### src/rtl/pulse_stretcher.sv
// pulse_stretcher
//   Turns short internal events (single-cycle strobes, trap flags, byte strobes) into
//   human-visible LED pulses. Each rising edge on inp produces one out pulse of exactly
//   hold_cycles cycles, followed by at least gap_cycles low cycles, so back-to-back
//   events stay distinguishable on the LED.
//
// Parameters
//   hold_cycles : cycles out stays high per event (>= 1)
//   gap_cycles  : minimum low cycles after each pulse (>= 1)
//   pend_width  : width of the pending-event counter (saturates at 2**pend_width-1)
//
// Ports
//   clk     : clock, all logic on posedge
//   rst     : asynchronous active-high reset
//   inp     : event source, an event is a rising edge
//   out     : stretched pulse (registered)
//   busy    : high whenever the stretcher is not idle (registered)
//   pending : queued events not yet shown (tied to 0 without queueing)
//
// Build option
//   STRETCH_QUEUE_EN : when defined, events arriving during a pulse or its gap are
//   counted and replayed as full pulses. When undefined, an event during the high
//   phase restarts the high phase and an event during the gap is dropped.

module pulse_stretcher #(
  parameter int unsigned hold_cycles = 1000,
  parameter int unsigned gap_cycles  = 1000,
  parameter int unsigned pend_width  = 4
) (
  input  logic                  clk,
  input  logic                  rst,
  input  logic                  inp,
  output logic                  out,
  output logic                  busy,
  output logic [pend_width-1:0] pending
);

  localparam int unsigned MaxCycles = (hold_cycles > gap_cycles) ? hold_cycles : gap_cycles;
  localparam int unsigned CntW      = $clog2(MaxCycles) + 1;

  localparam logic [CntW-1:0] HoldLast = CntW'(hold_cycles - 1);
  localparam logic [CntW-1:0] GapLast  = CntW'(gap_cycles - 1);

  typedef enum logic [1:0] {
    StIdle,
    StHold,
    StGap
  } state_e;

  state_e          r_state;
  logic [CntW-1:0] r_count;
  logic            r_inp_q;
  logic            r_out;
  logic            r_busy;
  logic            w_ev;

  // A level held high counts once: only the low-to-high transition is an event.
  assign w_ev = inp & ~r_inp_q;

`ifdef STRETCH_QUEUE_EN
  logic [pend_width-1:0] r_pending;
  logic                  w_pend_full;

  assign w_pend_full = &r_pending;
  assign pending     = r_pending;
`else
  assign pending     = '0;
`endif

  // out/busy are loaded together with the next state, so they are glitch-free
  // registered decodes of the state that is current in the following cycle.
  always_ff @(posedge clk or posedge rst) begin
    if (rst) begin
      r_state   <= StIdle;
      r_count   <= '0;
      r_inp_q   <= 1'b0;
      r_out     <= 1'b0;
      r_busy    <= 1'b0;
`ifdef STRETCH_QUEUE_EN
      r_pending <= '0;
`endif
    end else begin
      r_inp_q <= inp;
      unique case (r_state)
        StIdle: begin
          if (w_ev) begin
            r_state <= StHold;
            r_count <= '0;
            r_out   <= 1'b1;
            r_busy  <= 1'b1;
          end
        end

        StHold: begin
`ifdef STRETCH_QUEUE_EN
          if (w_ev && !w_pend_full) begin
            r_pending <= r_pending + 1'b1;
          end
          if (r_count == HoldLast) begin
            r_state <= StGap;
            r_count <= '0;
            r_out   <= 1'b0;
          end else begin
            r_count <= r_count + 1'b1;
          end
`else
          // Retrigger: the pulse ends hold_cycles after the most recent event.
          if (w_ev) begin
            r_count <= '0;
          end else if (r_count == HoldLast) begin
            r_state <= StGap;
            r_count <= '0;
            r_out   <= 1'b0;
          end else begin
            r_count <= r_count + 1'b1;
          end
`endif
        end

        StGap: begin
          if (r_count == GapLast) begin
`ifdef STRETCH_QUEUE_EN
            // An event on the last gap cycle is consumed directly, so it does not
            // touch the pending count; otherwise one queued event is consumed.
            if ((r_pending != '0) || w_ev) begin
              r_state <= StHold;
              r_count <= '0;
              r_out   <= 1'b1;
              if (!w_ev) begin
                r_pending <= r_pending - 1'b1;
              end
            end else begin
              r_state <= StIdle;
              r_count <= '0;
              r_busy  <= 1'b0;
            end
`else
            r_state <= StIdle;
            r_count <= '0;
            r_busy  <= 1'b0;
`endif
          end else begin
            r_count <= r_count + 1'b1;
`ifdef STRETCH_QUEUE_EN
            if (w_ev && !w_pend_full) begin
              r_pending <= r_pending + 1'b1;
            end
`endif
          end
        end

        default: begin
          r_state <= StIdle;
          r_count <= '0;
          r_out   <= 1'b0;
          r_busy  <= 1'b0;
        end
      endcase
    end
  end

  assign out  = r_out;
  assign busy = r_busy;

endmodule

### config.mk
export PLATFORM = asap7
export DESIGN_NAME = pulse_stretcher
export DESIGN_NICKNAME = d
export VERILOG_FILES = /design/src/rtl/pulse_stretcher.sv
export SDC_FILE = /design/constraint.sdc
export NUM_CORES = 1
export LEC_CHECK = 0
export BUFFER_PORTS_ARGS = -buffer_cell BUFx4_ASAP7_75t_R
export CAP_MARGIN = 20
export CORE_ASPECT_RATIO = 1.5
export CORE_MARGIN = 1
export CORE_UTILIZATION = 50
export CORNER = TC
export CTS_CLUSTER_DIAMETER = 25
export CTS_CLUSTER_SIZE = 12
export DETAILED_ROUTE_END_ITERATION = 7
export GPL_ROUTABILITY_DRIVEN = 0
export PLACE_DENSITY = 0.76
export SLEW_MARGIN = 20
export SYNTH_ARGS = -nofsm -noshare
export SYNTH_HDL_FRONTEND = slang
export SYNTH_SLANG_ARGS = --single-unit
### constraint.sdc
# times in ps, capacitances in fF
create_clock -name clk -period 636 [get_ports clk]
set_input_delay 63.6 -clock clk [delete_from_list [all_inputs] [get_ports clk]]
set_output_delay 63.6 -clock clk [all_outputs]
set_load 5 [all_outputs]
## Word-level counts from Yosys, hierarchy flattened

Cells that the tools add are included.

- Add/sub/neg operators: 1
- Reductions and logical operators: 4
- Shift-type cells: 0
- Bitwise logic cells: 4
- Multiplexer cells: 14
- Div/mod/pow operators: 0
- $mul: 0
- Eq/ne operators: 7
- Order comparisons: 0

Operators by type and width:

| operator | count |
|---|---|
| $mux 11 | 3 |
| $pmux 11 s3 | 1 |
| $add 11x1->11 const B | 1 |
| $eq 11x10->1 const B | 1 |
| $mux 2 | 4 |
| $ne 2x2->1 const B | 4 |
| $reduce_and 4->1 | 2 |
| $pmux 1 s3 | 2 |
| $pmux 2 s3 | 1 |
| $mux 1 | 3 |
| $not 1->1 | 3 |
| $reduce_and 3->1 | 1 |
| $eq 2x1->1 const B | 1 |
| $eq 2x2->1 const B | 1 |
| $logic_not 2->1 | 1 |
| $and 1x1->1 | 1 |

- Bits in read-only memories: 0
- Bits of input ports: 3
- Latch bits: 0
- Memories: 0
- Flip-flop bits (word level): 16
- Bits in writable memories: 0

## Logic depth before layout (Yosys ltp)

Gate-level depths: netlist (run 1).

- Depth after elaboration: 4
- Mapped depth: 6
- Gate-level depth less buffers: 4

## Least setup slack after synthesis (run 1)

OpenSTA, ideal clock, no wires.

- Path type: register -> register
- Start point: register r_count[0]
- End point: register r_count[10]
- Path slack: 365.2 ps
- Setup time: 8.5 ps
- Data required time: 627.5 ps
- Cell stages (with the launch flop): 7
- Clock period less this slack: 270.8 ps
- Arrival time: 262.3 ps
- Buffers on the path: 2
- Cell sequence: DFFASRHQNx1 OR3x1 BUFx6f OR5x1 BUFx6f OA21x2 OA211x2

- Longest elaborated chain between the ends: 4
- Elaborated cells between the ends (all ways): 5

Ends and longest elaborated chain:

| item | line | text |
|---|---|---|
| from (decl) | 51 | `logic [CntW-1:0] r_count;` |
| from (signal assigned) | 115 | `r_count <= r_count + 1'b1;` |
| from (signal assigned) | 143 | `r_count <= r_count + 1'b1;` |
| $add 11x1->11 / $eq 11x10->1 (equally long branches) | n/a |  |
| $mux 11 * | 110, 121 |  |
| $mux 11 | 108 | `if (w_ev) begin` |
| $pmux 11 s3 * | 84 | `unique case (r_state)` |

Every way passes the cells marked *; elsewhere a longest branch is shown, timed or not.
A chain may end at the register's enable or synchronous reset.

## Final worst setup path (run 1)

Ends and elaborated chain as after synthesis.

==> results of run 1 <==
[metal layers]
metal	track usage	wire length, um
M2	0.09924	82
M5	0.02395	9
M4	0.01141	7
M7	0	0
M6	0	0
M3	0.1225	134
[Yosys cell counts (all sizes together)]
cell       number
OAI21           7
OR4             1
NAND2           2
OA21            3
NOR2            2
AO22            1
TIEHI           1
AO32            2
OR5             1
OR2             8
AO31            1
INV            10
BUF             9
DFFASRHQN      16
OR3             7
AOI21           1
AND3            2
AND2            8
NAND3           1
TIELO           1
OA211          10
AO21           11
XOR2            1
[cells by family (layout without fill, tap and decap cells)]
group / after synthesis / in the layout / share of synthesized area
AOI/OAI and AO/OA: 36 / 36 / 0.2728
xor gates and xnor gates: 1 / 1 / 0.01103
buffers and inverters: 19 / 17 / 0.08626
DFF: 16 / 16 / 0.4173
other: 2 / 20 / 0.006018
and+or+nand+nor: 32 / 32 / 0.2066
[power by group through the flow]
stage / logic (mW) / registers, mW / clock network [mW]
detailed placement: 0.0169 / 0.0311 / 0
global placement: 0.0169 / 0.0310 / 0
global route: 0.0178 / 0.0307 / 0.0147
finish: 0.0170 / 0.0303 / 0.0139
floorplan: 0.0161 / 0.0305 / 0
CTS: 0.0170 / 0.0304 / 0.0140
[layout make-up]
class	count	area, um2
clock buffers	3	0.2187
multi-input cells	69	7.130
flip-flops and latches	16	6.065
tie cells	20	0.8748
repair buffers	4	0.4082
inverters	10	0.4374
fillers	171	11.81
well taps	48	1.400
[worst max path at each step]
stage / from / endpoint / slack (ps) / cells after the start
6_report: r_count[0] / r_count[10] / 334 / 4
5_1_grt: r_count[0] / r_count[9] / 328 / 4
4_1_cts: r_count[0] / r_count[10] / 336 / 4
3_5_place_dp: r_count[0] / r_count[5] / 340 / 4
3_3_place_gp: r_count[0] / r_count[10] / 343 / 4
2_1_floorplan: r_count[0] / r_count[10] / 365 / 6
[stage by stage]
| step | power (mW) | setup slack (ps) | instances | utilization |
|---|---|---|---|---|
| CTS | 0.06140 | 336.4 | 170 | 0.5833 |
| floorplan | 0.04658 | 365.2 | 124 | - |
| global placement | 0.04796 | 342.9 | 167 | 0.5756 |
| finish | 0.06119 | 334.0 | 170 | 0.5833 |
| detailed placement | 0.04801 | 340.4 | 167 | 0.5756 |
| global route | 0.06318 | 328.1 | 170 | 0.5833 |
[state kept, by name (all words and copies together) (netlist names)]
signal,flops
r_count,11
r_state,2
busy,1
out,1
r_inp_q,1
==> impl_metrics.json, run 1 <==
{
  "cp_data_required_time_ps": 675,
  "nets": 127,
  "h-tree-depth": 1,
  "syn_inst": 106,
  "drt_iter0_markers": 10,
  "yosys.area.top_type_share": 0.4173,
  "swShare": 0.3522,
  "period_minus_slack_ps": 302.0,
  "cp_max_fo": 9,
  "p_leak_nw": 11.96,
  "clk_latency_ps": 43,
  "wl_um": 234,
  "reg2reg_depth": 4,
  "p_comb_frac": 0.278,
  "cts_buffer_depth": 2,
  "power_frac_clock": 0.227,
  "timing.rr.start": "r_count[0]",
  "cts_resized": 0,
  "gr-usage-all-layers": 0.05379,
  "final_area_um2": 16.53,
  "hpwl_um": 180.1,
  "gr-total-overflow": 0,
  "cpLargestDelayFamily": "simple AND/OR/NAND/NOR gates",
  "slew_viol_final": 0,
  "start_kind": "flop",
  "end_kind": "flop",
  "crit_path_max_incr_delay_ps": 80,
  "setup_viol": 0,
  "power.switching_uw": 21.55,
  "p_per_area_nw_per_um2": 3701,
  "fin_worst_skew_ps": 2.955,
  "antenna_cells": 0,
  "tightest_slew_ps": 133.5,
  "arrival_ps": 341,
  "cts_buffers": 3,
  "postSynthAreaPerCell_um2": 0.1371,
  "power.internal_uw": 39.63,
  "area_delta_synth_final_pct": 13.74,
  "whs_ps": 27.20,
  "rsz0062_at_grt": "false",
  "path_class": "reg2reg",
  "synth.area.top_cells": "DFFASRHQNx1, OA211x2, AO21x1",
  "synth_top_cell_by_area": "DFFASRHQNx1",
  "placed_area_um2": 16.32,
  "cts_setup_buffers": 0,
  "die_w_um": 6.402,
  "hold_viol": 0,
  "ys_seq_area_frac": 0.4173,
  "hold_path_end": "r_inp_q",
  "first_global_vias": 916,
  "start_util": 0.5128,
  "drive_gt1_frac": 0.3115,
  "path_cells": "OR3x1, OR5x1, OA21x2, OA211x2",
  "whs_path_depth": 1,
  "ios": 9,
  "min_period_over_period": 0.4749,
  "hp-start": "inp",
  "viasPerCell": 5.665,
  "die_y_um": 8.603,
  "min-delay-path-class": "in2reg",
  "slew_headroom": 0.5828,
  "rrSetupSlack_ps": 334,
  "rows": 24,
  "ys_warn_count": 1,
  "die_area_um2": 55.08,
  "vdd_drop_max_mv": 0.9183,
  "cts.sinks": 16,
  "critPathSlowestCell": "DFFASRHQNx1",
  "cts_root_buf": "BUFx2",
  "grt_pass1_wl_um": 387,
  "ant_nets": 0,
  "post-route-drc-count": 0,
  "io_buffers": 4,
  "setup-tns-final_ps": 0,
  "synth.distinct_cells": 26,
  "syn_area_um2": 14.54,
  "first_pass_iters": 2,
  "num_vias": 963,
  "postCtsHoldBufs": 0,
  "layout_common_cells": "DFFASRHQNx1, TIEHIx1, AO21x1, INVx1, OA211x2",
  "cts_tree": "built",
  "reg2reg_to": "r_count[10]",
  "fmaxAchievable_ghz": 3.311,
  "path_buf_inv": 0,
  "p_seq_frac": 0.495,
  "clkTransAtPathRegs_ps": 28,
  "coreArea_um2": 28.34,
  "status": "completed",
  "synth-seq-cells": 16,
  "maxCapViolations": 0,
  "wl_per_cell_um": 1.376,
  "grt_max_degree": 17
}
No activity file was read; power rests on OpenSTA's default activity.
==> inputs of run 2 (changes only) <==
--- a/config.mk
+++ b/config.mk
@@ -15,7 +15,7 @@
 export CTS_CLUSTER_SIZE = 12
 export DETAILED_ROUTE_END_ITERATION = 7
 export GPL_ROUTABILITY_DRIVEN = 0
-export PLACE_DENSITY = 0.76
+export PLACE_DENSITY = 0.79
 export SLEW_MARGIN = 20
 export SYNTH_ARGS = -nofsm -noshare
 export SYNTH_HDL_FRONTEND = slang
==> constraint.sdc (replaced) <==
# times in ps, capacitances in fF
create_clock -name clk -period 270 [get_ports clk]
set_input_delay 27 -clock clk [delete_from_list [all_inputs] [get_ports clk]]
set_output_delay 27 -clock clk [all_outputs]
set_load 5 [all_outputs]
==> impl_metrics.json, run 2 (synthesized netlist as in run 1, its figures left out) <==
{
  "vdd_drop_max_mv": 2.212,
  "critPathSlowestCell": "DFFASRHQNx1",
  "arrival_ps": 294,
  "cts_root_buf": "BUFx2",
  "maxCapViolations": 0,
  "largest_reg_flops": 11,
  "slew_headroom": 0.5760,
  "cts_buffers": 3,
  "cts.sinks": 16,
  "path_buf_inv": 1,
  "period_minus_slack_ps": 254.8,
  "first_pass_iters": 2,
  "rsz0062_at_grt": "false",
  "hold_viol": 0,
  "first_global_vias": 1000,
  "gr-usage-all-layers": 0.05898,
  "die_area_um2": 55.08,
  "drt_iter0_markers": 18,
  "wl_per_cell_um": 1.403,
  "tightest_slew_ps": 135.7,
  "reg_top3": "r_count: 11 flops, r_state: 2 flops",
  "postCtsHoldBufs": 1,
  "hpwl_um": 200.3,
  "clk_latency_ps": 43,
  "cp_max_fo": 7,
  "setup_viol": 0,
  "wl_um": 254,
  "ios": 9,
  "path_cells": "OR3x1, OR5x1, BUFx3, AO32x1, AO22x1",
  "area_delta_synth_final_pct": 20.26,
  "n_fill_cell": 156,
  "path_class": "reg2reg",
  "crit_path_max_incr_delay_ps": 70,
  "cts_tree": "built",
  "gr-total-overflow": 0,
  "cts_setup_buffers": 0,
  "num_vias": 1055,
  "cpLargestDelayFamily": "simple AND/OR/NAND/NOR gates",
  "die_w_um": 6.402,
  "io_buffers": 4,
  "nets": 138,
  "ant_nets": 0,
  "h-tree-depth": 1,
  "end_kind": "flop",
  "clkTransAtPathRegs_ps": 28,
  "regMostFlops": "r_count",
  "start_kind": "flop",
  "cp_data_required_time_ps": 309,
  "cts_buffer_depth": 2,
  "drive_gt1_frac": 0.3684,
  "viasPerCell": 5.829,
  "fin_worst_skew_ps": 3.630,
  "grt_pass1_wl_um": 433,
  "p_leak_nw": 13.80,
  "coreArea_um2": 28.34,
  "min-delay-path-class": "in2reg",
  "p_per_area_nw_per_um2": 8675,
  "setup-tns-final_ps": 0,
  "antenna_cells": 0,
  "min_period_over_period": 0.9436,
  "fmaxAchievable_ghz": 3.925,
  "slew_viol_final": 0,
  "die_y_um": 8.603,
  "layout_common_cells": "DFFASRHQNx1, TIEHIx1, AO21x1",
  "status": "completed",
  "rows": 24,
  "whs_ps": 8.093,
  "grt_max_degree": 17,
  "start_util": 0.5128,
  "cts_resized": 0,
  "post-route-drc-count": 0
}
run 2: changes by cell type in the layout (fill, tap and decap cells not counted), sizes merged:
cell,before,now
BUF,7,18
run 2: metrics by stage:
stage / power [mW] / cell area [um2] / worst slack, ps / cells / utilization
6_report: 0.1517 / 17.48 / 15.23 / 181 / 0.6168
5_1_grt: 0.1562 / 17.48 / 10.82 / 181 / 0.6168
4_1_cts: 0.1514 / 17.48 / 17.85 / 181 / 0.6168
3_5_place_dp: 0.1201 / 17.19 / 22.74 / 177 / 0.6065
3_3_place_gp: 0.1191 / 17.19 / 25.61 / 177 / 0.6065
2_1_floorplan: 0.1097 / 15.32 / 0.04172 / 124 / -
run 2: area by class of cell:
type / instances / area, um2 / area share
clock buffers: 3 / 0.2187 / 0.01251
inverters: 10 / 0.4374 / 0.02502
flip-flops and latches: 16 / 6.065 / 0.3470
repair buffers: 15 / 1.356 / 0.07756
tie cells: 20 / 0.8748 / 0.05004
well taps: 48 / 1.400 / 0.08007
multi-input cells: 69 / 7.130 / 0.4078
run 2: worst paths after layout:
check / to / slack [ps] / cells past startpoint / from
worst min register to register: busy / 74 / 2 / busy
min in group asynchronous: r_count[8] / 19 / 2 / rst
max in group asynchronous: r_count[5] / 225 / 2 / rst
worst max-delay path: busy / 15 / 5 / r_count[2]
worst max register to register: busy / 15 / 5 / r_count[2]
worst min-delay path: r_inp_q / 8 / 2 / inp
run 2: worst reg2reg max path: stages (launching register included):
cell,delay [ps]
DFFASRHQNx1,70
OR3x1,40
OR5x1,54
BUFx3,31
AO32x1,31
AO22x1,26
run 2: layer usage:
layer	part of all wire	vias to the layer above	routed length, um	GRT usage
M2	0.33	596	85	0.1122
M6	0	0	0	0
M7	0	-	0	0
M3	0.56	49	143	0.1319
M5	0.043	0	11	0.02620
M4	0.051	12	13	0.01217
M1	-	398	-	-
run 2: power by group:
part | switching [mW] | internal [mW]
combinational | 0.0237 | 0.0258
clock | 0.0211 | 0.0116
sequential | 0.00838 | 0.0610
total | 0.0533 | 0.0984
==> inputs of run 3 (changes only) <==
--- a/config.mk
+++ b/config.mk
@@ -16,6 +16,8 @@
 export DETAILED_ROUTE_END_ITERATION = 7
 export GPL_ROUTABILITY_DRIVEN = 0
 export PLACE_DENSITY = 0.79
+export SETUP_SLACK_MARGIN = 40.0
+export SKIP_LAST_GASP = 1
 export SLEW_MARGIN = 20
 export SYNTH_ARGS = -nofsm -noshare
 export SYNTH_HDL_FRONTEND = slang
==> impl_metrics.json, run 3 (synthesized netlist as in run 1, its figures left out) <==
{
  "status": "completed",
  "drive_gt1_frac": 0.4306,
  "p_per_area_nw_per_um2": 9963,
  "ios": 9,
  "final_cells": 192,
  "p_leak_nw": 16.38,
  "rows": 24,
  "grt_max_degree": 17,
  "n_fill_cell": 157,
  "placed_area_um2": 17.19,
  "cp_max_fo": 7,
  "wl_um": 283,
  "setup_ws_ps": 24.32,
  "clk_latency_ps": 44,
  "io_buffers": 4,
  "setup_viol": 0,
  "hpwl_um": 199.2,
  "h-tree-depth": 1,
  "mostFrequentLayoutCell": "BUFx3",
  "layout_common_cells": "BUFx3, DFFASRHQNx1, TIEHIx1",
  "fin_worst_skew_ps": 3.595,
  "vdd_drop_max_mv": 3.276,
  "die_y_um": 8.603,
  "path_class": "reg2reg",
  "slew_headroom": 0.5836,
  "wl_m4_um": 18,
  "viasPerCell": 5.807,
  "wl_per_cell_um": 1.474,
  "fmaxAchievable_ghz": 4.070,
  "slew_viol_final": 0,
  "tightest_slew_ps": 133.2,
  "min_period_over_period": 0.9099,
  "arrival_ps": 286,
  "first_pass_iters": 2,
  "hold_viol": 0,
  "routed.top_layer": "M5",
  "die_area_um2": 55.08,
  "grt_pass1_wl_um": 459,
  "wirelength_m2_um": 83,
  "setup-tns-final_ps": 0,
  "cts_root_buf": "BUFx2",
  "register_area_um2": 6.065,
  "first_global_vias": 1039,
  "clkTransAtPathRegs_ps": 30,
  "rsz0062_at_grt": "true",
  "min-delay-path-class": "in2reg",
  "cts_buffers": 3,
  "regMostFlops": "r_count",
  "end_kind": "flop",
  "gr-usage-all-layers": 0.06433,
  "start_util": 0.5128,
  "cp_data_required_time_ps": 310,
  "cts.sinks": 16,
  "nets": 148,
  "multiInputGateArea_um2": 7.217,
  "place_ws_ps": 26.12,
  "num_vias": 1115,
  "coreArea_um2": 28.34,
  "cts_buffer_depth": 2,
  "reg_top3": "r_count: 11 flops, r_state: 2 flops",
  "drt_iter0_markers": 30,
  "maxCapViolations": 0,
  "cts_tree": "built",
  "area_delta_synth_final_pct": 28.89,
  "die_w_um": 6.402,
  "ant_nets": 0,
  "wl_m3_um": 172,
  "antenna_cells": 0,
  "post-route-drc-count": 0,
  "largest_reg_flops": 11,
  "final_area_um2": 18.74,
  "period_minus_slack_ps": 245.7,
  "place_inst": 177,
  "start_kind": "flop",
  "gr-total-overflow": 0
}
[run 3: worst paths after layout]
check / start / cells after the start / to / slack, ps
worst min-delay path: inp / 2 / r_inp_q / 7
min in group asynchronous: rst / 2 / r_inp_q / 18
max in group asynchronous: rst / 2 / r_count[2] / 226
worst max-delay path: r_count[0] / 5 / busy / 24
worst min register to register: busy / 2 / busy / 73
worst max register to register: r_count[0] / 5 / busy / 24
[run 3: cell type report]
type	instances	area share
Clock buffer	4	0.02101
Tap cell	48	0.07471
Timing Repair Buffer	25	0.1253
Sequential cell	16	0.3237
Tie cell	20	0.04669
Inverter	10	0.02335
Multi-Input combinational cell	69	0.3852
[run 3: what timing repair did]
action | 4_1_cts | 5_1_grt
hold buffers | 1 | 0
setup buffers | 6 | 4
endpoints found under the hold margin | 1 | 0
pin swaps | 17 | 10
resized for setup | 3 | 3
endpoints found under the setup margin | 14 | 14
[run 3: power by group]
part | switching (mW) | internal [mW] | total (mW)
logic | 0.0304 | 0.0426 | 0.0730
registers | 0.00647 | 0.0609 | 0.0674
clock network | 0.0224 | 0.0238 | 0.0462
[run 3: critical path: stages, from the launching register on]
cell and delay [ps]:
DFFASRHQNx1 67, OR3x1 36, OR5x1 53, BUFx3 29, AO32x1 31, AO22x1 25
[run 3: metal layers]
metal  vias up  track usage
M6           0            0
M1         419            -
M2         617       0.1170
M3          69       0.1518
M5           0      0.02545
M7           -            0
M4          10      0.01141
[run 3: metrics by stage]
| stage | hold WS (ps) | power, mW | util |
|---|---|---|---|
| final | 6.875 | 0.1867 | 0.6610 |
| after global routing | 4.180 | 0.1929 | 0.6610 |
| after CTS | 5.814 | 0.1815 | 0.6445 |
| after detailed placement | 41.87 | 0.1195 | 0.6065 |
| after global placement | 41.76 | 0.1187 | 0.6065 |
| after floorplan | 16.62 | 0.1097 | - |
